This run uses the IHP SG13G2 PDK with a modified .lib file. The gates' delay, capacitance and power values were changed, so the results differ from those of the original IHP SG13G2. The other PDK files (.lef, .gds, wire RC) are unchanged.

`config.mk`:
```
export PLATFORM = ihp-sg13g2
export DESIGN_NAME = alu_rx_ctrl
export DESIGN_NICKNAME = d
export VERILOG_FILES = /design/src/rtl/alu_rx_ctrl.sv
export SDC_FILE = /design/constraint.sdc
export NUM_CORES = 1
export LEC_CHECK = 0
export BUFFER_PORTS_ARGS = -buffer_cell sg13g2_buf_2
export CORE_MARGIN = 30
export CORE_UTILIZATION = 52
export CTS_BUF_LIST = sg13g2_buf_8 sg13g2_buf_16
export CTS_CLUSTER_DIAMETER = 200
export DETAILED_ROUTE_END_ITERATION = 6
export HOLD_SLACK_MARGIN = 0.08
export LIB_FILES = /design/modified/sg13g2_stdcell_typ_1p20V_25C.lib
export MAX_ROUTING_LAYER = Metal4
export PLACE_DENSITY = 0.81
export SLEW_MARGIN = 20
export SYNTH_ARGS = -nofsm -noshare
export SYNTH_HDL_FRONTEND = slang
export SYNTH_SLANG_ARGS = --single-unit
```
`constraint.sdc`:
```
create_clock -name clk_i -period 0.85 [get_ports clk_i]
set_input_delay 0.0425 -clock clk_i [delete_from_list [all_inputs] [get_ports clk_i]]
set_output_delay 0.0425 -clock clk_i [all_outputs]
set_load 0.02 [all_outputs]
```
`src/rtl/alu_rx_ctrl.sv`:
```
// -----------------------------------------------------------------------------
// alu_rx_ctrl
// Byte-stream sequencer for the ALU. It collects three bytes from the UART
// receiver (operand A, operand B, opcode) into the ALU operand/opcode
// registers. One cycle later it captures the combinational ALU result and
// hands it to the UART transmitter.
//
// Ports:
//   clk_i       system clock, all logic on the rising edge
//   reset_i     synchronous active-high reset, overrides everything
//   rx_data_i   received byte
//   rx_valid_i  one-cycle strobe, rx_data_i valid this cycle
//   tx_busy_i   transmitter busy, tx_start_o held off while high
//   tx_data_o   registered byte to transmit
//   tx_start_o  one-cycle strobe to start transmission of tx_data_o
//   datoa_o     registered ALU operand A
//   datob_o     registered ALU operand B
//   opcode_o    registered ALU opcode (low SIZEOP bits of the third byte)
//   result_i    combinational ALU result
//   busy_o      high while executing or waiting to send
//   overrun_o   sticky flag, a byte arrived while busy_o was high
//
// Optional feature (macro ALU_CTRL_TIMEOUT_EN):
//   When defined, a partially received command is abandoned after
//   TIMEOUT_CYCLES idle cycles in WaitB/WaitOp. When undefined, the FSM
//   waits indefinitely for the remaining bytes.
// -----------------------------------------------------------------------------
module alu_rx_ctrl #(
  parameter int SIZEDATA = 8,
  parameter int SIZEOP   = 6
`ifdef ALU_CTRL_TIMEOUT_EN
  , parameter int TIMEOUT_CYCLES = 1000000
`endif
) (
  input  logic                clk_i,
  input  logic                reset_i,
  input  logic [SIZEDATA-1:0] rx_data_i,
  input  logic                rx_valid_i,
  input  logic                tx_busy_i,
  output logic [SIZEDATA-1:0] tx_data_o,
  output logic                tx_start_o,
  output logic [SIZEDATA-1:0] datoa_o,
  output logic [SIZEDATA-1:0] datob_o,
  output logic [SIZEOP-1:0]   opcode_o,
  input  logic [SIZEDATA-1:0] result_i,
  output logic                busy_o,
  output logic                overrun_o
);

  typedef enum logic [2:0] {
    WaitA,
    WaitB,
    WaitOp,
    Exec,
    Send
  } state_e;

  state_e              state_q, state_d;
  logic [SIZEDATA-1:0] datoa_q, datoa_d;
  logic [SIZEDATA-1:0] datob_q, datob_d;
  logic [SIZEOP-1:0]   opcode_q, opcode_d;
  logic [SIZEDATA-1:0] tx_data_q, tx_data_d;
  logic                tx_start_q, tx_start_d;
  logic                overrun_q, overrun_d;
  logic                timeout;

`ifdef ALU_CTRL_TIMEOUT_EN
  localparam int CntW = (TIMEOUT_CYCLES > 1) ? $clog2(TIMEOUT_CYCLES) : 1;
  localparam logic [CntW-1:0] CntLast = CntW'(TIMEOUT_CYCLES - 1);

  logic [CntW-1:0] cnt_q, cnt_d;

  // Idle counter for the middle of a command. Any accepted byte, any other
  // state and the expiry itself bring it back to zero, so it always starts
  // from zero when WaitB is entered.
  assign timeout = (state_q == WaitB || state_q == WaitOp) && (cnt_q == CntLast);

  always_comb begin
    cnt_d = '0;
    if ((state_q == WaitB || state_q == WaitOp) && !rx_valid_i && !timeout) begin
      cnt_d = cnt_q + 1'b1;
    end
  end

  always_ff @(posedge clk_i) begin
    if (reset_i) begin
      cnt_q <= '0;
    end else begin
      cnt_q <= cnt_d;
    end
  end
`else
  assign timeout = 1'b0;
`endif

  // Next-state and register-update logic. Registers hold by default so the
  // operand display keeps showing the last command. A byte that arrives
  // while executing or sending is dropped and only marks the overrun flag.
  always_comb begin
    state_d    = state_q;
    datoa_d    = datoa_q;
    datob_d    = datob_q;
    opcode_d   = opcode_q;
    tx_data_d  = tx_data_q;
    tx_start_d = 1'b0;
    overrun_d  = overrun_q;
    unique case (state_q)
      WaitA: begin
        if (rx_valid_i) begin
          datoa_d = rx_data_i;
          state_d = WaitB;
        end
      end
      WaitB: begin
        if (rx_valid_i) begin
          datob_d = rx_data_i;
          state_d = WaitOp;
        end else if (timeout) begin
          state_d = WaitA;
        end
      end
      WaitOp: begin
        if (rx_valid_i) begin
          opcode_d = rx_data_i[SIZEOP-1:0];
          state_d  = Exec;
        end else if (timeout) begin
          state_d = WaitA;
        end
      end
      Exec: begin
        // The operand registers were loaded on the previous edge, so the
        // ALU result has had a full cycle to settle.
        tx_data_d = result_i;
        state_d   = Send;
        if (rx_valid_i) begin
          overrun_d = 1'b1;
        end
      end
      Send: begin
        if (rx_valid_i) begin
          overrun_d = 1'b1;
        end
        if (!tx_busy_i) begin
          tx_start_d = 1'b1;
          state_d    = WaitA;
        end
      end
      default: begin
        state_d = WaitA;
      end
    endcase
  end

  // State and output registers with synchronous reset; reset discards any
  // partially collected command.
  always_ff @(posedge clk_i) begin
    if (reset_i) begin
      state_q    <= WaitA;
      datoa_q    <= '0;
      datob_q    <= '0;
      opcode_q   <= '0;
      tx_data_q  <= '0;
      tx_start_q <= 1'b0;
      overrun_q  <= 1'b0;
    end else begin
      state_q    <= state_d;
      datoa_q    <= datoa_d;
      datob_q    <= datob_d;
      opcode_q   <= opcode_d;
      tx_data_q  <= tx_data_d;
      tx_start_q <= tx_start_d;
      overrun_q  <= overrun_d;
    end
  end

  assign datoa_o    = datoa_q;
  assign datob_o    = datob_q;
  assign opcode_o   = opcode_q;
  assign tx_data_o  = tx_data_q;
  assign tx_start_o = tx_start_q;
  assign overrun_o  = overrun_q;
  assign busy_o     = (state_q == Exec) || (state_q == Send);

endmodule

```
`ihp-sg13g2_excerpts/config.mk`:
```
# Excerpt of ihp-sg13g2/config.mk
# A value set with ?= is a default, which the design's own settings replace.
export DONT_USE_CELLS += \
sg13g2_lgcp_1 \
sg13g2_sighold \
sg13g2_slgcp_1 \
sg13g2_dfrbp_2
export IO_PLACER_V ?= Metal2
export IO_PLACER_H ?= Metal3
export CORE_MARGIN ?= 17.5
export PLACE_DENSITY ?= 0.65
export MIN_ROUTING_LAYER    ?= Metal2
export MAX_ROUTING_LAYER    ?= Metal5
```
`ihp-sg13g2_excerpts/tech.lef`:
```
# Excerpt of ihp-sg13g2/lef/sg13g2_tech.lef
LAYER Metal1
  TYPE ROUTING ;
  DIRECTION HORIZONTAL ;
  PITCH 0.42 ;
  WIDTH 0.16 ;
END Metal1
LAYER Metal2
  TYPE ROUTING ;
  DIRECTION VERTICAL ;
  PITCH 0.48 ;
  WIDTH 0.20 ;
END Metal2
LAYER Metal3
  TYPE ROUTING ;
  DIRECTION HORIZONTAL ;
  PITCH 0.42 ;
  WIDTH 0.20 ;
END Metal3
LAYER Metal4
  TYPE ROUTING ;
  DIRECTION VERTICAL ;
  PITCH 0.48 ;
  WIDTH 0.20 ;
END Metal4
LAYER Metal5
  TYPE ROUTING ;
  DIRECTION HORIZONTAL ;
  PITCH 0.42 ;
  WIDTH 0.20 ;
END Metal5
# Excerpt of ihp-sg13g2/lef/sg13g2_stdcell.lef
SITE CoreSite
  CLASS CORE ;
  SIZE 0.48 BY 3.78 ;
END CoreSite
```
`ihp-sg13g2_excerpts/setRC.tcl`:
```
# Excerpt of ihp-sg13g2/setRC.tcl
# kohm/um and pF/um, for estimates until the routed wires are extracted.
set_layer_rc -layer Metal2 -resistance 2.53519E-03 -capacitance 1.69121E-04
set_layer_rc -layer Metal3 -resistance 1.54329E-03 -capacitance 1.82832E-04
set_layer_rc -layer Metal4 -resistance 6.31424E-04 -capacitance 1.66454E-04
set_layer_rc -layer Metal5 -resistance 6.84051E-04 -capacitance 8.57431E-05
set_wire_rc -signal -resistance 2.07259E-03 -capacitance 1.73072E-04
set_wire_rc -clock -resistance 2.48603E-03 -capacitance 1.44812E-04
```
`ihp-sg13g2_excerpts/modified/cells.lib`:
```
/* modified .lib (not the original values) */
/* An excerpt, not the whole library; the values are the modified ones that the flow read. Cells:
   for some kinds of gate, the type with the most total area after synthesis of the first run. Some
   cells of the worst setup path after layout of the first run are included. Some of that path's
   arcs have their delay table, with only the index points near the path's slews and loads. Where
   several tables fit an arc's edges, the slowest sets its delay; tables that set no delay on this
   path are left out. The other tables are samples, cut to their first index points. Other cells,
   attributes and tables are omitted. */
/* /design/modified/sg13g2_stdcell_typ_1p20V_25C.lib (modified) */
library (sg13g2_stdcell_typ_1p20V_25C) {
  delay_model : table_lookup;
  capacitive_load_unit (1,pf);
  leakage_power_unit : "1pW";
  time_unit : "1ns";
  voltage_unit : "1V";
  input_threshold_pct_fall : 50;
  input_threshold_pct_rise : 50;
  nom_voltage : 1.2;
  output_threshold_pct_fall : 50;
  output_threshold_pct_rise : 50;
  slew_lower_threshold_pct_fall : 20;
  slew_lower_threshold_pct_rise : 20;
  slew_upper_threshold_pct_fall : 80;
  slew_upper_threshold_pct_rise : 80;
  power_lut_template (POWER_7x7ds1) {
    variable_1 : input_transition_time;
    variable_2 : total_output_net_capacitance;
  }
  lu_table_template (TIMING_DELAY_7x7ds1) {
    variable_1 : input_net_transition;
    variable_2 : total_output_net_capacitance;
  }
  power_lut_template (passive_POWER_7x1ds1) {
    variable_1 : input_transition_time;
  }
  cell (sg13g2_a21oi_1) {
    area : 9.072;
    cell_leakage_power : 136.228;
    pin (Y) {
      direction : "output";
      function : "!((A1*A2)+B1)";
      timing () {
        related_pin : "A1";
        timing_sense : negative_unate;
        timing_type : combinational;
        cell_rise (TIMING_DELAY_7x7ds1) {
          index_1 ("0.0186, 0.0966, 0.174");
          index_2 ("0.001, 0.0234");
          values ( \
            "0.0337753, 0.128666", \
            "0.0523064, 0.152037", \
            "0.0624504, 0.171685" \
          );
        }
      }
      internal_power () {
        related_pin : "B1";
        rise_power (POWER_7x7ds1) {
          index_1 ("0.0186, 0.0966, 0.174");
          index_2 ("0.001, 0.0234, 0.039");
          values ( \
            "0.00176382, 0.00211574, 0.00208328", \
            "0.00171707, 0.00192001, 0.00195778", \
            "0.00183819, 0.0018598, 0.0019066" \
          );
        }
      }
    }
    pin (A1) {
      direction : "input";
      capacitance : 0.00277281;
      rise_capacitance : 0.00274705;
      fall_capacitance : 0.00279857;
    }
    pin (A2) {
      direction : "input";
      capacitance : 0.00280553;
      rise_capacitance : 0.00284815;
      fall_capacitance : 0.00276291;
    }
    pin (B1) {
      direction : "input";
      capacitance : 0.00264803;
      rise_capacitance : 0.0027129;
      fall_capacitance : 0.00258317;
    }
  }
  cell (sg13g2_buf_1) {
    area : 7.2576;
    pin (X) {
      direction : "output";
      function : "A";
      timing () {
        related_pin : "A";
        timing_sense : positive_unate;
        timing_type : combinational;
        cell_fall (TIMING_DELAY_7x7ds1) {
          index_1 ("0.0186, 0.0966");
          index_2 ("0.0234, 0.039, 0.0648");
          values ( \
            "0.10897, 0.144202, 0.20217", \
            "0.143557, 0.178856, 0.23687" \
          );
        }
      }
    }
    pin (A) {
      direction : "input";
      capacitance : 0.00194652;
      rise_capacitance : 0.00197175;
      fall_capacitance : 0.00192128;
    }
  }
  cell (sg13g2_buf_8) {
    area : 23.5872;
    cell_leakage_power : 720.398;
    pin (X) {
      direction : "output";
      function : "A";
    }
    pin (A) {
      direction : "input";
      capacitance : 0.00736657;
      rise_capacitance : 0.00748961;
      fall_capacitance : 0.00724354;
    }
  }
  cell (sg13g2_dfrbpq_1) {
    area : 48.9888;
    cell_leakage_power : 316.52;
    pin (Q) {
      direction : "output";
      function : "IQ";
      timing () {
        related_pin : "CLK";
        timing_sense : non_unate;
        timing_type : rising_edge;
        cell_rise (TIMING_DELAY_7x7ds1) {
          index_1 ("0.0186, 0.0966");
          index_2 ("0.001, 0.0234, 0.039");
          values ( \
            "0.110982, 0.157305, 0.188059", \
            "0.137657, 0.184388, 0.215225" \
          );
        }
      }
    }
    pin (CLK) {
      direction : "input";
      capacitance : 0.00240962;
      rise_capacitance : 0.00258333;
      fall_capacitance : 0.00220696;
      internal_power () {
        rise_power (passive_POWER_7x1ds1) {
          index_1 ("0.0186, 0.0966");
          values ( \
            "0.00618621, 0.00596988" \
          );
        }
      }
    }
    pin (D) {
      direction : "input";
      capacitance : 0.00123507;
      rise_capacitance : 0.00122629;
      fall_capacitance : 0.00124386;
    }
    pin (RESET_B) {
      direction : "input";
      capacitance : 0.00442539;
      rise_capacitance : 0.00443403;
      fall_capacitance : 0.00441819;
    }
    ff (IQ,IQN) {
      clear : "RESET_B'";
      clocked_on : "CLK";
      next_state : "D";
    }
  }
  cell (sg13g2_inv_1) {
    area : 5.4432;
    cell_leakage_power : 59.223;
    pin (Y) {
      direction : "output";
      function : "!(A)";
      timing () {
        related_pin : "A";
        timing_sense : negative_unate;
        timing_type : combinational;
        cell_rise (TIMING_DELAY_7x7ds1) {
          index_1 ("0.0186, 0.0966, 0.174");
          index_2 ("0.001, 0.0234, 0.039");
          values ( \
            "0.0211816, 0.0874438, 0.131981", \
            "0.0410284, 0.1312, 0.177512", \
            "0.0509431, 0.165861, 0.217574" \
          );
        }
      }
    }
    pin (A) {
      direction : "input";
      capacitance : 0.0030395;
      rise_capacitance : 0.00309435;
      fall_capacitance : 0.00298465;
    }
  }
  cell (sg13g2_mux2_1) {
    area : 18.144;
    cell_leakage_power : 229.095;
    pin (X) {
      direction : "output";
      function : "(!S*A0)+(S*A1)";
      timing () {
        related_pin : "S";
        timing_sense : negative_unate;
        timing_type : combinational;
        when : "(A0 * !A1)";
        cell_rise (TIMING_DELAY_7x7ds1) {
          index_1 ("0.0186, 0.0966, 0.174, 0.3294");
          index_2 ("0.001, 0.0234, 0.039");
          values ( \
            "0.0808934, 0.129363, 0.159941", \
            "0.104204, 0.152746, 0.183334", \
            "0.118701, 0.167225, 0.197758", \
            "0.139278, 0.187846, 0.218422" \
          );
        }
      }
    }
    pin (A0) {
      direction : "input";
      capacitance : 0.00319763;
      rise_capacitance : 0.00324646;
      fall_capacitance : 0.00314879;
    }
    pin (A1) {
      direction : "input";
      capacitance : 0.0033173;
      rise_capacitance : 0.00336594;
      fall_capacitance : 0.00326867;
    }
    pin (S) {
      direction : "input";
      capacitance : 0.00580786;
      rise_capacitance : 0.00586108;
      fall_capacitance : 0.00575463;
    }
  }
  cell (sg13g2_nand3_1) {
    area : 9.072;
    cell_leakage_power : 81.0819;
    pin (Y) {
      direction : "output";
      function : "!(A*B*C)";
      internal_power () {
        related_pin : "C";
        rise_power (POWER_7x7ds1) {
          index_1 ("0.0186, 0.0966, 0.174");
          index_2 ("0.001, 0.0234");
          values ( \
            "0.00135045, 0.0013573", \
            "0.00122854, 0.00129603", \
            "0.00126293, 0.00126365" \
          );
        }
      }
    }
    pin (A) {
      direction : "input";
      capacitance : 0.00339813;
      rise_capacitance : 0.00344057;
      fall_capacitance : 0.00335568;
    }
    pin (B) {
      direction : "input";
      capacitance : 0.0035512;
      rise_capacitance : 0.00367559;
      fall_capacitance : 0.0034268;
    }
    pin (C) {
      direction : "input";
      capacitance : 0.00351542;
      rise_capacitance : 0.00365829;
      fall_capacitance : 0.00337255;
    }
  }
  cell (sg13g2_nand3b_1) {
    area : 12.7008;
    pin (Y) {
      direction : "output";
      function : "!(!A_N*B*C)";
      timing () {
        related_pin : "C";
        timing_sense : negative_unate;
        timing_type : combinational;
        cell_fall (TIMING_DELAY_7x7ds1) {
          index_1 ("0.0966, 0.174");
          index_2 ("0.001, 0.0234");
          values ( \
            "0.0545419, 0.145249", \
            "0.0652352, 0.161938" \
          );
        }
      }
    }
    pin (A_N) {
      direction : "input";
      capacitance : 0.00262262;
      rise_capacitance : 0.00265797;
      fall_capacitance : 0.00258726;
    }
    pin (B) {
      direction : "input";
      capacitance : 0.00350825;
      rise_capacitance : 0.00363297;
      fall_capacitance : 0.00338351;
    }
    pin (C) {
      direction : "input";
      capacitance : 0.00352801;
      rise_capacitance : 0.00367116;
      fall_capacitance : 0.00338487;
    }
  }
  cell (sg13g2_nor2b_1) {
    area : 9.072;
    cell_leakage_power : 76.8522;
    pin (Y) {
      direction : "output";
      function : "!(A+!B_N)";
      timing () {
        related_pin : "B_N";
        timing_sense : positive_unate;
        timing_type : combinational;
        cell_rise (TIMING_DELAY_7x7ds1) {
          index_1 ("0.0186, 0.0966, 0.174");
          index_2 ("0.001, 0.0234, 0.039");
          values ( \
            "0.0438533, 0.123951, 0.178726", \
            "0.0643117, 0.144561, 0.199504", \
            "0.0774633, 0.157823, 0.212746" \
          );
        }
      }
    }
    pin (A) {
      direction : "input";
      capacitance : 0.00286501;
      rise_capacitance : 0.00293743;
      fall_capacitance : 0.00279259;
    }
    pin (B_N) {
      direction : "input";
      capacitance : 0.00222061;
      rise_capacitance : 0.00225021;
      fall_capacitance : 0.00219103;
    }
  }
  cell (sg13g2_o21ai_1) {
    area : 9.072;
    cell_leakage_power : 129.173;
    pin (Y) {
      direction : "output";
      function : "!((A1+A2)*B1)";
      timing () {
        related_pin : "A1";
        timing_sense : negative_unate;
        timing_type : combinational;
        cell_rise (TIMING_DELAY_7x7ds1) {
          index_1 ("0.0186, 0.0966");
          index_2 ("0.001, 0.0234, 0.039");
          values ( \
            "0.0521364, 0.174429, 0.258168", \
            "0.0743717, 0.199705, 0.283664" \
          );
        }
      }
    }
    pin (A1) {
      direction : "input";
      capacitance : 0.00360756;
      rise_capacitance : 0.00370667;
      fall_capacitance : 0.00350844;
    }
    pin (A2) {
      direction : "input";
      capacitance : 0.00357444;
      rise_capacitance : 0.00377447;
      fall_capacitance : 0.00337442;
    }
    pin (B1) {
      direction : "input";
      capacitance : 0.0034343;
      rise_capacitance : 0.00353059;
      fall_capacitance : 0.00333801;
    }
  }
  cell (sg13g2_or2_1) {
    area : 9.072;
    cell_leakage_power : 86.1713;
    pin (X) {
      direction : "output";
      function : "(A+B)";
      timing () {
        related_pin : "A";
        timing_sense : positive_unate;
        timing_type : combinational;
        cell_rise (TIMING_DELAY_7x7ds1) {
          index_1 ("0.0186, 0.0966, 0.174");
          index_2 ("0.001, 0.0234");
          values ( \
            "0.0614397, 0.133352", \
            "0.101948, 0.174431", \
            "0.128072, 0.201502" \
          );
        }
      }
    }
    pin (A) {
      direction : "input";
      capacitance : 0.001975;
      rise_capacitance : 0.00196744;
      fall_capacitance : 0.00198255;
    }
    pin (B) {
      direction : "input";
      capacitance : 0.0018377;
      rise_capacitance : 0.00187917;
      fall_capacitance : 0.00179622;
    }
  }
  cell (sg13g2_tiehi) {
    area : 7.2576;
    cell_leakage_power : 47.6142;
    pin (L_HI) {
      direction : "output";
      function : "1";
    }
  }
}
```
# results with the modified .lib
---- After elaboration in Yosys (flattened, before gate mapping) ----
Index checks and enable logic that the tools add are counted.
cells by class
  bitwise gates (word level) .............. 1
  equality and inequality tests ........... 8
  reduce and logical (&&, ||, !) cells .... 9
  mux-type cells .......................... 6
operators by type and width
  kind                number
  $pmux 3 s5          1
  $mux 3              4
  $ne 2x2->1 const B  4
  $reduce_and 2->1    4
  $eq 3x2->1 const B  2
  $reduce_and 4->1    1
  $reduce_or 2->1     2
  $eq 3x1->1 const B  1
  $eq 3x3->1 const B  1
  $logic_not 3->1     1
  $logic_or 1x1->1    1
  $mux 1              1
  $not 1->1           1
storage, ports and cells
  input bits .............................. 20
  register bits ........................... 35

---- Depth between registers and ports, before layout ----
Gate-level depths: netlist of the first run.
  depth after elaboration ................. 3
  depth in mapped cells ................... 5

---- Worst setup path before layout of the first run ----
No wires, ideal clock.
  path type ............................... register to register
  start point ............................. register state_q[0]
  end point ............................... register datoa_q[0], in the netlist datoa_o[0]
  path buffers ............................ 2
  setup slack ............................. 0.267 ns
  clock period less this slack ............ 0.583 ns
  arrival ................................. 0.497 ns
  stages on the path, launching flop included .. 6
  cells stage by stage .................... dfrbpq_1 buf_8 or2_1 buf_4 o21ai_1 a21oi_1
between the ends
  word-level cells in the longest chain between the ends .. 2
RTL lines
  item                        RTL line  RTL
  start: declaration          58        state_e state_q, state_d;
  start signal: assignment    158       state_q <= WaitA;
  start signal: assignment    166       state_q <= state_d;
  $logic_not 3->1             107       unique case (state_q)
  $reduce_and 2->1 (no line)  --
  end signal: assignment      167       datoa_q <= datoa_d;
  end: declaration            59        logic [SIZEDATA-1:0] datoa_q, datoa_d;
Every way passes these cells.
A chain may end at the register's enable or synchronous reset.

---- Worst setup path in the final report of the first run ----
  start point ............................. register state_q[1]
  end point ............................... register tx_data_q[3], in the netlist tx_data_o[3]
between the ends
  word-level cells in the longest chain between the ends .. 1
RTL lines
  item                    RTL line  RTL
  $eq 3x2->1              107
  end signal: assignment  170       tx_data_q <= tx_data_d;
  end: declaration        62        logic [SIZEDATA-1:0] tx_data_q, tx_data_d;
Every way passes these cells.

---- Use of the excerpt's cells after synthesis of the first run ----
cells by type
  cell                          number  total area (um^2)
  dfrbpq_1                      35      1,714.6
  a21oi_1                       24      217.7
  nand3_1                       23      208.7
  o21ai_1                       23      208.7
  mux2_1                        9       163.3
  nor2b_1                       11      99.8
  buf_8                         4       94.3
  buf_1                         3       21.8
  nand3b_1                      1       12.7
  or2_1                         1       9.1
  tiehi                         1       7.3
  inv_1                         1       5.4
  types not in the excerpt (9)  20      210.4
  total                         156     2,973.8

---- Slew, load and delay along the final worst setup path of the first run ----
Extracted parasitics: loads include the wires, and delays are computed at the effective capacitance, not at the whole load.
launch
  path type ............................... register to register
  clock arrival at the launching flip-flop .. 0.1628 ns
arcs
  cell      pins      edge in and out  input wire delay (ns)  input slew (ns)  load capacitance (pF)  arc delay (ns)  arrival at the output (ns)
  dfrbpq_1  CLK to Q  rise to rise     0.0000                 0.0275           0.0332                 0.1796          0.3424
  nand3b_1  C to Y    rise to fall     0.0001                 0.0994           0.0128                 0.1029          0.4454
  buf_1     A to X    fall to fall     0.0002                 0.0844           0.0487                 0.1946          0.6403
  mux2_1    S to X    fall to rise     0.0007                 0.1568           0.0030                 0.1198          0.7607
  nor2b_1   B_N to Y  rise to rise     0.0000                 0.0227           0.0051                 0.0594          0.8202
at the end point
  arrival ................................. 0.8202 ns
  data required time ...................... 0.9246 ns
  setup slack ............................. 0.1043 ns

# results with the modified .lib
==> results.md, run 1 <==
- The largest net degree at the start of global routing is 9.
- The required arrival time at the worst endpoint is 920 ps.
- The total of max-cap violations is 0.
- The static power due to leakage is between 0.09 and 0.1 uW.
- The number of instances on the worst hold path is 4.
- Counting every sink on the clock net gives 35.
- The worst setup slack before clock tree synthesis is ~150 ps.
- After detailed routing, the number of remaining DRC violations is 0.
- The overall fraction of global-route tracks in use is 7.393%.
- The max-slew violation count was 0.
- Setup violations remaining at the end of the flow were counted as 0.
- The number of hold-slack violations in the final timing report is 0.
- The detail route stage leaves a number of antenna-violating nets equal to 0.
- Setup total negative slack on the finished layout was measured at 0 ps.
- The number of flip-flops and latches in the synthesized netlist is 35.
- The total power is 2836 uW.
- The worst setup path is captured at a flip-flop.
- Once routing completed, OpenROAD measured the worst setup slack at 104.3 ps.
- The clock-pin slew of the registers on the worst-case setup and hold paths is 30 ps.
- Dividing the detail-routed wire length by the instance count gives 24.86 um.
- The synthesized area per cell is 19.06 sq um.
- Port buffering added 52 buffers.
- Pin placement for this block handled 53 I/O pins.
- At the worst endpoint, the arrival time is 820 ps.
- The initial utilization of the core area, before any placement, comes to 54.94%.
- After detailed routing, the number of vias per cell comes to around 5.3.
- Headroom to the max-slew limit came out at 90.90%.
- TritonCTS created 9 clock buffers.
- The type of the worst min-delay path is in -> reg.
- Setup repair after global routing left no endpoint under its margin.
- The number of buffers inserted to repair setup after CTS is 0.
- After global routing the overflow that remains totals 0.
- The area added between synthesis and finish is 42.10%.
- The clock tree root driver cell is sg13g2_buf_8.
- The maximum clock path buffer count is 2.
- The first-pass iteration count of the detailed router is 4.
- The clock latency reported for the late side of the worst-skew pair is roughly 160 ps.
- The post-route minimum period is 745.7 ps.
- For this run, the number of Yosys warnings is 1.
- Static timing analysis puts the maximum clock frequency at 1341 MHz.
- The final weighted congestion in routability-driven placement is roughly 0.63.
- The core box area is approximately 5400 sq um.
- The global-route wire length before repair is about 10000 um.
- Row generation in the floorplan step produced 19 rows.
- The max-fanout violation count is 0.
- The post-layout net count is 297.
- The number of global-route vias before repair is about 1500.
- In this run the worst path has a maximum fanout of 8.
- In this run the number of H-tree levels came out at 3.
- The areal power density over the cells is roughly 670 nW/um^2.
- The die boundary height is 135.6 um.
- The detailed placement HPWL is 5294 um.
- The cell area after synthesis is 2974 sq um.
- The repair_antennas step left the layout with diodes totalling 0.
- The clock tree from TritonCTS is built.
- The kind of critical path is reg -> reg.
- The kind of launch point of the worst setup path is a flip-flop.
- The routed layout has 1482 vias.
- The design received a total of 0 well taps at floorplan.
- Between clock sinks in the finished design, the worst skew comes to around 3.5 ps.
- The routed design has 6960 um of wire.
- The first routing iteration left 55 violations.
- Sequential elements use 57.66% of the synthesized area.
- The share of the clock period used by the worst path after layout is between 80% and 90%.
- The count of distinct cell types in the synthesized netlist is 21.
- The floorplan step defined a die boundary enclosing 18390 sq um.
- For the pin with the worst max-slew slack, the measured transition is 228.1 ps.
- The share of cells above drive strength 1 is 24.64%.
- The maximum VDD drop is 10.95 mV.
- The flow ran to the end, and the final reports show no timing, DRC or antenna violations.
- The initial antenna violation count was 0.
- Counting cells, the worst reg-to-reg path comes to 4.
- The floorplan step set the die width to about 140 um.
- The cell count after synthesis came out at ~160.
-- Yosys cell counts --
cell type        count  area, sq um
sg13g2_mux2_1        9        163.3
sg13g2_buf_2         5        45.36
sg13g2_a21oi_1      24        217.7
sg13g2_nor3_1        3        27.22
sg13g2_nor2_1        1        7.258
sg13g2_buf_4         3        43.55
sg13g2_o21ai_1      23        208.7
sg13g2_nor2b_2       1        12.70
sg13g2_nand2b_2      2        29.03
sg13g2_inv_1         1        5.443
sg13g2_buf_1         3        21.77
sg13g2_nand2_1       1        7.258
sg13g2_nor2b_1      11        99.79
sg13g2_a22oi_1       1        10.85
sg13g2_nand3_1      23        208.7
sg13g2_or2_1         1        9.072
sg13g2_buf_8         4        94.35
sg13g2_dfrbpq_1     35         1715
sg13g2_nand2b_1      3        27.22
sg13g2_nand3b_1      1        12.70
sg13g2_tiehi         1        7.258
-- metal layers --
metal	part of all wire (%)	GRT usage [%]	wire (um)
Metal3	39	7.543	2693
Metal5	0	-	0
Metal4	2.8	0.1010	194
Metal2	59	14.49	4072
-- critical path, cell delays in order (launching register included) --
cell and delay [ps]:
sg13g2_dfrbpq_1 180, sg13g2_nand3b_1 100, sg13g2_buf_1 190, sg13g2_mux2_1 120, sg13g2_nor2b_1 60
-- logic make-up after synthesis --
group                  Yosys count  share of synthesized area [%]
AND/OR/NAND/NOR                 47                          14.83
AO/OA/AOI/OAI                   48                          14.70
other                            1                         0.2441
multiplexers                     9                          5.491
flip-flops                      35                          57.66
buffers and inverters           16                          7.078
-- where the power goes --
group | switching, uW | internal [uW] | total [uW]
clock network | 407 | 759 | 1170
logic | 201 | 151 | 352
registers | 25.1 | 1290 | 1320
total | 633 | 2200 | 2840
-- final timing paths --
path              startpoint      endpoint  slack, ps
setup / recovery  state_q[1]  tx_data_o[3]        100
hold / removal    rx_valid_i   opcode_o[5]        110
setup reg to reg  state_q[1]  tx_data_o[3]        100
hold reg to reg    overrun_o     overrun_o        200
-- layout by cell type (no fill, tap or decap) --
master | Yosys | final
sg13g2_buf_8 | 4 | 10
sg13g2_buf_2 | 5 | 55
sg13g2_nand2b_1 | 3 | 3
sg13g2_a21oi_1 | 24 | 24
sg13g2_nand2b_2 | 2 | 2
sg13g2_dlygate4sd3_1 | 0 | 21
sg13g2_nor2b_2 | 1 | 1
sg13g2_nor2_2 | 0 | 1
sg13g2_a22oi_1 | 1 | 1
sg13g2_nand2_1 | 1 | 1
sg13g2_nand3b_1 | 1 | 1
sg13g2_nor2b_1 | 11 | 11
sg13g2_inv_1 | 1 | 6
sg13g2_dfrbpq_1 | 35 | 35
sg13g2_nor3_1 | 3 | 3
sg13g2_buf_1 | 3 | 14
sg13g2_tiehi | 1 | 35
sg13g2_o21ai_1 | 23 | 23
sg13g2_mux2_1 | 9 | 9
sg13g2_or2_1 | 1 | 1
sg13g2_nand3_1 | 23 | 23
-- per-stage QoR --
| step | area (sq um) | util (%) | cells | hold WS [ps] |
|---|---|---|---|---|
| floorplan | 3221 | - | 190 | 79.92 |
| global placement | 3623 | 66.95 | 245 | 145.6 |
| detailed placement | 3623 | 66.95 | 245 | 147.8 |
| CTS | 4206 | 77.71 | 280 | 110.3 |
| global route | 4226 | 78.08 | 280 | 122.8 |
| finish | 4226 | 78.08 | 280 | 114.7 |
-- flip-flops by register name, summed over array words and instances (netlist names) --
signal / flops
datoa_o: 8
tx_data_o: 8
tx_start_o: 1
datob_o: 8
state_q: 3
overrun_o: 1
opcode_o: 6
-- repair_timing --
item	4_1_cts	5_1_grt
hold endpoints to repair	35	1
endpoints found under the setup margin	0	1
hold buffers	21	1
resized for setup	0	3
-- layout make-up --
type / instances / area [sq um]
timing repair buffer: 91 / 967.1
clock inverter: 5 / 27.22
inverter: 1 / 5.443
fill: 216 / 1187
clock buffer: 9 / 212.3
multi-input combinational: 104 / 1045
sequential: 35 / 1715
tie: 35 / 254.0
(Power assumes the default switching activity.)
==> run 2: changes to the inputs <==
Settings changed: ABC_AREA set to 1, CORE_UTILIZATION 52 to 55, CTS_BUF_LIST sg13g2_buf_8 sg13g2_buf_16 to not set, PLACE_DENSITY 0.81 to 0.86.
Clock period 0.85 ns to 0.9 ns, I/O delays scaled along.
# results with the modified .lib
==> run 2 against run 1 <==
Sequential power barely moved. Setup slack got worse by 51 ps. Clock power fell by 34%. Count of clock-buffer cells in the layout rose by 5. First-iteration DRC count fell by 1.8%. Sequential cell count did not move. Core utilization rose by 0.24 points. Total power fell by 11%. Critical path depth rose by 2. Area after synthesis fell by 3.4%. Worst hold slack improved by 87 ps.
==> results.md, run 2 <==
- The detailed-route vias per instance is 4.861 (was 5.293).
- The highest routed metal layer is Metal4 (unchanged).
- The max-fanout violation count was 0 (unchanged).
- The number of flip-flops and latches in the synthesized netlist is 35 (unchanged).
- The area enclosed by the die boundary is 17500 sq um (was 18390 sq um).
- The number of buffers created by CTS was 9 (unchanged).
- Sequence of cells on the critical path: nor2_1 > nand2_1 > nand2_1 > a21oi_1 > nor2_1 > dlygate4sd3_1 (was nand3b_1 > buf_1 > mux2_1 > nor2b_1).
- The critical path endpoint category is a flip-flop (unchanged).
- The first-pass iteration count of the detailed router was 4 (unchanged).
- The count of distinct cell types in the synthesized netlist is 15 (was 21).
- The core box area was 5171 sq um (was 5412 sq um).
- The worst setup slack before clock tree synthesis is 205.0 ps (was 147.2 ps).
- The maximum clock path buffer count was 2 (unchanged).
- Top cells by area in the synthesized netlist: sg13g2_dfrbpq_1 60%, sg13g2_a21oi_1 8.5%, sg13g2_o21ai_1 7.6% (was sg13g2_dfrbpq_1 58%, sg13g2_a21oi_1 7.3%, sg13g2_nand3_1 7.0%).
- The CTS sink count is 35 (unchanged).
- The detailed router's first-iteration violation count was 54 (was 55).
- The total of max-cap violations is 0 (unchanged).
- The cell count of the worst reg-to-reg path is 6 (was 4).
- The areal power density over the cells was 623.4 nW/um^2 (was 671.0 nW/um^2).
- The wire length on Metal2 was 4065 um (was 4072 um).
- The per-cell routed wire length is 22.79 um (was 24.86 um).
- The slew at the pin closest to its max-slew limit is 166.8 ps (was 228.1 ps).
- The number of hold-slack violations in the final timing report is 0 (unchanged).
- The post-route minimum period is 846.7 ps (was 745.7 ps).
- The relative max-transition margin was 93.35% (was 90.90%).
- The most frequent cell after synthesis is sg13g2_dfrbpq_1 (unchanged).
- The number of global-route vias before repair is 1438 (was 1509).
- The total DRC errors in the routed layout came to 0 (unchanged).
- The length of routed Metal3 wiring is 2395 um (was 2693 um).
- The initial antenna violation count is 0 (unchanged).
- The final worst clock skew is 2.616 ps (was 3.498 ps).
- The area added between synthesis and finish is 40.91% (was 42.10%).
- The total number of placement rows is 19 (unchanged).
- The clock-pin slew of the registers on the worst-case setup and hold paths was 40 ps (was 30 ps).
- Run status: finished, final reports clean (unchanged).
- The post-layout net count is 311 (was 297).
- The total overflow reported by the global router is 0 (unchanged).
- The overall fraction of global-route tracks in use is 7.421% (was 7.393%).
- The number of nets still failing antenna checks after routing is 0 (unchanged).
- The die outline width is 132.3 um (was 135.6 um).
- The clock latency reported for the late side of the worst-skew pair was 210 ps (was 160 ps).
- The die boundary height is 132.3 um (was 135.6 um).
- Most frequent cells in the layout: 57 x sg13g2_buf_2, 35 x sg13g2_tiehi, 34 x sg13g2_dfrbpq_1 (was 55 x sg13g2_buf_2, 35 x sg13g2_dfrbpq_1, 35 x sg13g2_tiehi).
- The start point of the critical path is state_q[1] (unchanged).
- The maximum operating frequency is 1181 MHz (was 1341 MHz).
- The total setup violations reported at the end of the flow is 0 (unchanged).
- The count of port buffers added during placement is 52 (unchanged).
- The arrival time of data at the critical path endpoint is 980 ps (was 820 ps).
- The last element of the critical path is overrun_o (was tx_data_o[3]).
- The maximum single-stage delay on the critical path is 360 ps (was 190 ps).
- The top-level I/O count is 53 (unchanged).
- The number of filler instances in the final layout is 230 (was 216).
- The routed via count is 1429 (was 1482).
- The flop-to-flop setup slack came to 50 ps (was 100 ps).
- The kind of launch point of the worst setup path is a flip-flop (unchanged).
- The synthesized area per cell came to 17.21 sq um (was 19.06 sq um).
- The well tap count came to 0 (unchanged).
- The synthesized instance count is 167 (was 156).
- The cell area after synthesis is 2874 sq um (was 2974 sq um).
- The initial cell density of the core came to 55.58% (was 54.94%).
- The number of warnings issued by yosys came to 1 (unchanged).
- The maximum VDD drop was 7.496 mV (was 10.95 mV).
- The total wire length is 6701 um (was 6960 um).
- The share of the clock period used by the worst path after layout is 94.07% (was 87.73%).
- The final antenna diode count came to 0 (unchanged).
- The H-tree level count was 3 (unchanged).
- The max-slew violation count was 0 (unchanged).
- The detailed placement HPWL was 5034 um (was 5294 um).
- The kind of critical path is reg -> reg (unchanged).
- The cell with the biggest individual delay on the critical path was sg13g2_dlygate4sd3_1 (was sg13g2_buf_1).
- The global-route wire length before repair is 10190 um (was 10480 um).
- The final weighted congestion in routability-driven placement is 0.6340 (was 0.6265).
- The maximum fanout along the worst path is 6 (was 8).
- The critical register-to-register path startpoint was state_q[1] (unchanged).
- The routed length on Metal4 came to 239 um (was 194 um).
- The type of the worst min-delay path was reg -> reg (was in -> reg).
- Most used standard cells in the synthesized netlist: 35 x sg13g2_dfrbpq_1, 27 x sg13g2_a21oi_1, 27 x sg13g2_inv_1, 24 x sg13g2_o21ai_1, 15 x sg13g2_nor2_1 (was 35 x sg13g2_dfrbpq_1, 24 x sg13g2_a21oi_1, 23 x sg13g2_nand3_1, 23 x sg13g2_o21ai_1, 11 x sg13g2_nor2b_1).
- The clock tree root driver cell is sg13g2_buf_4 (was sg13g2_buf_8).
- The most frequent standard cell in the layout excluding fill and tap cells is sg13g2_buf_2 (unchanged).
- The static power due to leakage is 0.08291 uW (was 0.09446 uW).
- The worst flop-to-flop path endpoint is overrun_o (was tx_data_o[3]).
- The minimum setup slack in the final design is 53.33 ps (was 104.3 ps).
- The fraction of post-synthesis cell area in the top cell type by area is 59.66% (was 57.66%).
- The clock tree from TritonCTS was built (unchanged).
- The primary flip-flop cell chosen by synthesis mapping is sg13g2_dfrbpq_1 (unchanged).
- The share of cells above drive strength 1 is 26.53% (was 24.64%).
- The sequential-to-total area share from yosys stat is 59.66% (was 57.66%).
- The required arrival time at the worst endpoint was 1030 ps (was 920 ps).
- The largest net degree at the start of global routing is 9 (unchanged).
- The total power is 2525 uW (was 2836 uW).
- The cell type contributing the most total cell area after synthesis is sg13g2_dfrbpq_1 (unchanged).
- The total negative slack was 0 ps (unchanged).
- Unrepaired setup endpoints after global routing: false (unchanged).
## run 2: changes by cell type in the layout (fill, tap and decap cells not counted), sizes merged, moves of 3 or more
cell    delta
inv       +24
nor3       +5
nand2b     -5
nand2     +11
a21oi      +3
mux2       -9
nand3     -20
nor2      +18
nor2b     -10
## run 2: worst min path at each step
stage	start	to	cells after the start
2_1_floorplan	tx_busy_i	tx_start_o	1
3_3_place_gp	tx_busy_i	tx_start_o	2
3_5_place_dp	tx_busy_i	tx_start_o	2
4_1_cts	opcode_o[2]	opcode_o[2]	2
5_1_grt	opcode_o[0]	opcode_o[0]	2
6_report	opcode_o[5]	opcode_o[5]	2
## run 2: kinds of logic (layout without fill, tap and decap cells)
logic type      count (synthesis)  in the layout  synth area share, %
other cells                     1             35               0.2525
compound gates                 51             51                16.10
buf+inv                        36            129                11.05
simple gates                   44             44                12.94
flops                          35             35                59.66
## run 2: what timing repair did
item | 4_1_cts | 5_1_grt
gates resized for setup | 0 | 1
endpoints found under the setup margin | 0 | 1
setup buffers | 0 | 1
hold buffers | 20 | 0
hold endpoints to repair | 35 | 0
## run 2: final cells by class
type,instances,area [sq um],area share (%)
sequential,35,1716,42.38
multi-input combinational,95,834.6,20.61
timing repair buffer,85,892.7,22.04
inverter,30,176.0,4.346
clock buffer,14,176.0,4.346
tie,35,254.0,6.272
## run 2: report_power, final
part	switching (uW)	internal, uW
registers	44.6	1260
clock network	325	452
logic	266	174
## run 2: through the flow
step / std cells / hold WS [ps] / area (sq um) / util [%]
after detailed placement: 259 / 152.8 / 3538 / 68.42
final: 294 / 201.4 / 4050 / 78.32
after floorplan: 201 / 82.66 / 3121 / -
after global routing: 294 / 212.8 / 4050 / 78.32
after CTS: 293 / 201.7 / 4041 / 78.14
after global placement: 259 / 150.8 / 3538 / 68.42
## run 2: routing by layer
metal	GRT usage (%)	up-vias
Metal5	-	-
Metal4	0.1308	0
Metal3	6.801	49
Metal2	15.52	599
Metal1	-	781
## run 2: worst max-delay path, delay by kind of cell, from the launching register on
kind	cells	cell delay (ps)
AND/OR/NAND/NOR	4	180
AO/OA/AOI/OAI	1	40
flip-flops	1	170
buffers and inverters	1	360
==> run 3: changes to the inputs <==
--- a/constraint.sdc
+++ b/constraint.sdc
@@ -3,2 +3,2 @@
 set_output_delay 0.045 -clock clk_i [all_outputs]
-set_load 0.02 [all_outputs]
+set_load 0.05 [all_outputs]
# results with the modified .lib
==> run 3 against run 2 <==
Worst hold slack got worse by 9.7 ps. Clock skew is essentially flat. First-iteration DRC count decreased by 5.6%. Sequential share of layout area increased by 0.20 points. Via count shrank 2.7%. Routed wire length fell by 8.0%. Sequential power hardly changed. Setup slack gained 31 ps. Critical endpoint is now tx_start_o. Final cell count decreased by 1.0%. Non-clock buffer count is 3 lower. Global-route usage down 0.56 points.
==> results.md, run 3 (synthesis results as in run 2) <==
- The slew at the pin closest to its max-slew limit was 165.3 ps (was 166.8 ps).
- The maximum single-stage delay on the critical path is 370 ps (was 360 ps).
- The number of buffers created by CTS is 9 (unchanged).
- The critical path endpoint category is a flip-flop (unchanged).
- The CTS sink count is 35 (unchanged).
- The post-cts sizing count is 0 (unchanged).
- The final weighted congestion in routability-driven placement was 0.6356 (was 0.6340).
- The initial cell density of the core is 55.58% (unchanged).
- The share of the clock period used by the worst path after layout is 90.58% (was 94.07%).
- The final antenna diode count is 0 (unchanged).
- The global-route wire length before repair came to 9468 um (was 10190 um).
- The total number of placement rows is 19 (unchanged).
- The number of global-route vias before repair came to 1409 (was 1438).
- The total of max-cap violations is 0 (unchanged).
- The total setup violations reported at the end of the flow is 0 (unchanged).
- The number of hold-slack violations in the final timing report is 0 (unchanged).
- The number of buffers inserted to repair setup after CTS is 0 (unchanged).
- The total overflow reported by the global router is 0 (unchanged).
- Sequence of cells on the critical path: dlygate4sd3_1 > buf_2 > nor3_1 > dlygate4sd3_1 (was nor2_1 > nand2_1 > nand2_1 > a21oi_1 > nor2_1 > dlygate4sd3_1).
- The routed via count is 1390 (was 1429).
- Among the stages of the critical path, the cell type that occurs most often is sg13g2_dlygate4sd3_1.
- The cell with the biggest individual delay on the critical path is sg13g2_dlygate4sd3_1 (unchanged).
- The kind of critical path is in -> reg (was reg -> reg).
- The top-level I/O count is 53 (unchanged).
- The family with the most delay on the worst path is buffers and inverters (unchanged).
- The net switching power figure is 733.3 uW (was 635.0 uW).
- The share of total power consumed by net switching was 27.98% (was 25.15%).
- The sum of buffers and inverters on the critical path came to 3 (was 1).
- The relative max-transition margin came to 93.41% (was 93.35%).
- The areal power density over the cells is 651.1 nW/um^2 (was 623.4 nW/um^2).
- The total DRC errors in the routed layout was 0 (unchanged).
- The fraction of power consumed by combinational cells is 20.9% (was 17.4%).
- The first-pass iteration count of the detailed router is 4 (unchanged).
- The arrival time of data at the critical path endpoint came to 940 ps (was 980 ps).
- The area added between synthesis and finish was 40.09% (was 40.91%).
- The core box area is 5171 sq um (unchanged).
- The part of the power in registers is 49.8% (was 51.8%).
- The routed length on Metal4 is 184 um (was 239 um).
- The clock tree from TritonCTS is built (unchanged).
- The H-tree level count is 3 (unchanged).
- The area enclosed by the die boundary is 17500 sq um (unchanged).
- Unrepaired setup endpoints after global routing: false (unchanged).
- The per-cell routed wire length is 21.19 um (was 22.79 um).
- The clock latency reported for the late side of the worst-skew pair came to 210 ps (about the same).
- The overall fraction of global-route tracks in use is 6.866% (was 7.421%).
- Most frequent cells in the layout: 57 x sg13g2_buf_2, 35 x sg13g2_dfrbpq_1, 35 x sg13g2_tiehi (was 57 x sg13g2_buf_2, 35 x sg13g2_tiehi, 34 x sg13g2_dfrbpq_1).
- The number of filler instances in the final layout is 231 (was 230).
- The die boundary height was 132.3 um (unchanged).
- The count of hold buffers inserted by post-cts repair was 20 (unchanged).
- The total power came to 2621 uW (was 2525 uW).
- The clock tree root driver cell is sg13g2_buf_4 (unchanged).
- The number of nets still failing antenna checks after routing was 0 (unchanged).
- The initial antenna violation count is 0 (unchanged).
- The flop-to-flop setup slack was 110 ps (was 50 ps).
- The internal power is 1888 uW (was 1890 uW).
- The largest net degree at the start of global routing is 9 (unchanged).
- The kind of launch point of the worst setup path is an input port (was flip-flop).
- The most frequent standard cell in the layout excluding fill and tap cells is sg13g2_buf_2 (unchanged).
- The count of port buffers added during placement came to 52 (unchanged).
- The maximum VDD drop is 4.342 mV (was 7.496 mV).
- The well tap count is 0 (unchanged).
- The total negative slack came to 0 ps (unchanged).
- The post-layout net count is 308 (was 311).
- The maximum fanout along the worst path is 4 (was 6).
- The maximum clock path buffer count is 2 (unchanged).
- The wire length on Metal2 is 3661 um (was 4065 um).
- The max-fanout violation count is 0 (unchanged).
- The type of the worst min-delay path is reg -> reg (unchanged).
- The required arrival time at the worst endpoint is 1030 ps (about the same).
- The post-route minimum period came to 815.2 ps (was 846.7 ps).
- The total cell area at the placement stage is 3524 sq um (was 3538 sq um).
- The die outline width was 132.3 um (unchanged).
- The clock-pin slew of the registers on the worst-case setup and hold paths is 40 ps (about the same).
- The share of cells above drive strength 1 is 26.46% (was 26.53%).
- The max-slew violation count is 0 (unchanged).
- The final standard cell area without fillers is 4026 sq um (was 4050 sq um).
- The detailed router's first-iteration violation count is 51 (was 54).
- The length of routed Metal3 wiring was 2319 um (was 2395 um).
- The clock group share of total power is 29.3% (was 30.8%).
- The detailed-route vias per instance is 4.777 (was 4.861).
- Run status: finished, final reports clean (unchanged).
- The static power due to leakage is 0.08350 uW (was 0.08291 uW).
- The maximum operating frequency is 1227 MHz (was 1181 MHz).
- The total wire length came to 6165 um (was 6701 um).
- The detailed placement HPWL is 4796 um (was 5034 um).
- The final worst clock skew is 2.442 ps (was 2.616 ps).
run 3: cell type report:
class	instances	area [sq um]	share of cell area, %
Sequential cell	35	1715	42.59
Tie cell	35	254.0	6.309
Inverter	30	176.0	4.371
Timing Repair Buffer	82	870.9	21.63
Multi-Input combinational cell	95	834.6	20.73
Clock buffer	14	176.0	4.371
run 3: final timing paths:
check             startpoint          to  cells after the start
hold / removal     overrun_o   overrun_o                      2
setup / recovery     reset_i  tx_start_o                      4
hold reg to reg    overrun_o   overrun_o                      2
setup reg to reg  state_q[1]  tx_start_o                      4
run 3: power groups by stage:
| stage | registers [uW] | clock network (uW) | logic, uW |
|---|---|---|---|
| global route | 1320 | 839 | 599 |
| finish | 1310 | 769 | 547 |
| CTS | 1310 | 796 | 551 |
| detailed placement | 1320 | 0 | 501 |
| floorplan | 1490 | 0 | 188 |
| global placement | 1310 | 0 | 493 |
run 3: tightest hold or removal path, cell delays in order (launching register included):
cell and delay, ps:
sg13g2_dfrbpq_1 130, sg13g2_a21oi_1 30, sg13g2_nor2_1 20
run 3: layer usage:
layer,vias up,share of wire (%),global-route usage (%)
Metal1,775,-,-
Metal2,593,59,13.92
Metal3,22,38,6.720
Metal4,0,3.0,0
Metal5,-,0,-
run 3: stage by stage:
step	hold slack [ps]	utilization, %	setup slack (ps)	instances
floorplan	82.66	-	295.3	201
global placement	154.0	68.14	266.9	257
detailed placement	152.6	68.14	233.7	257
CTS	193.3	77.86	112.8	291
global route	206.4	77.86	39.59	291
finish	191.6	77.86	84.80	291
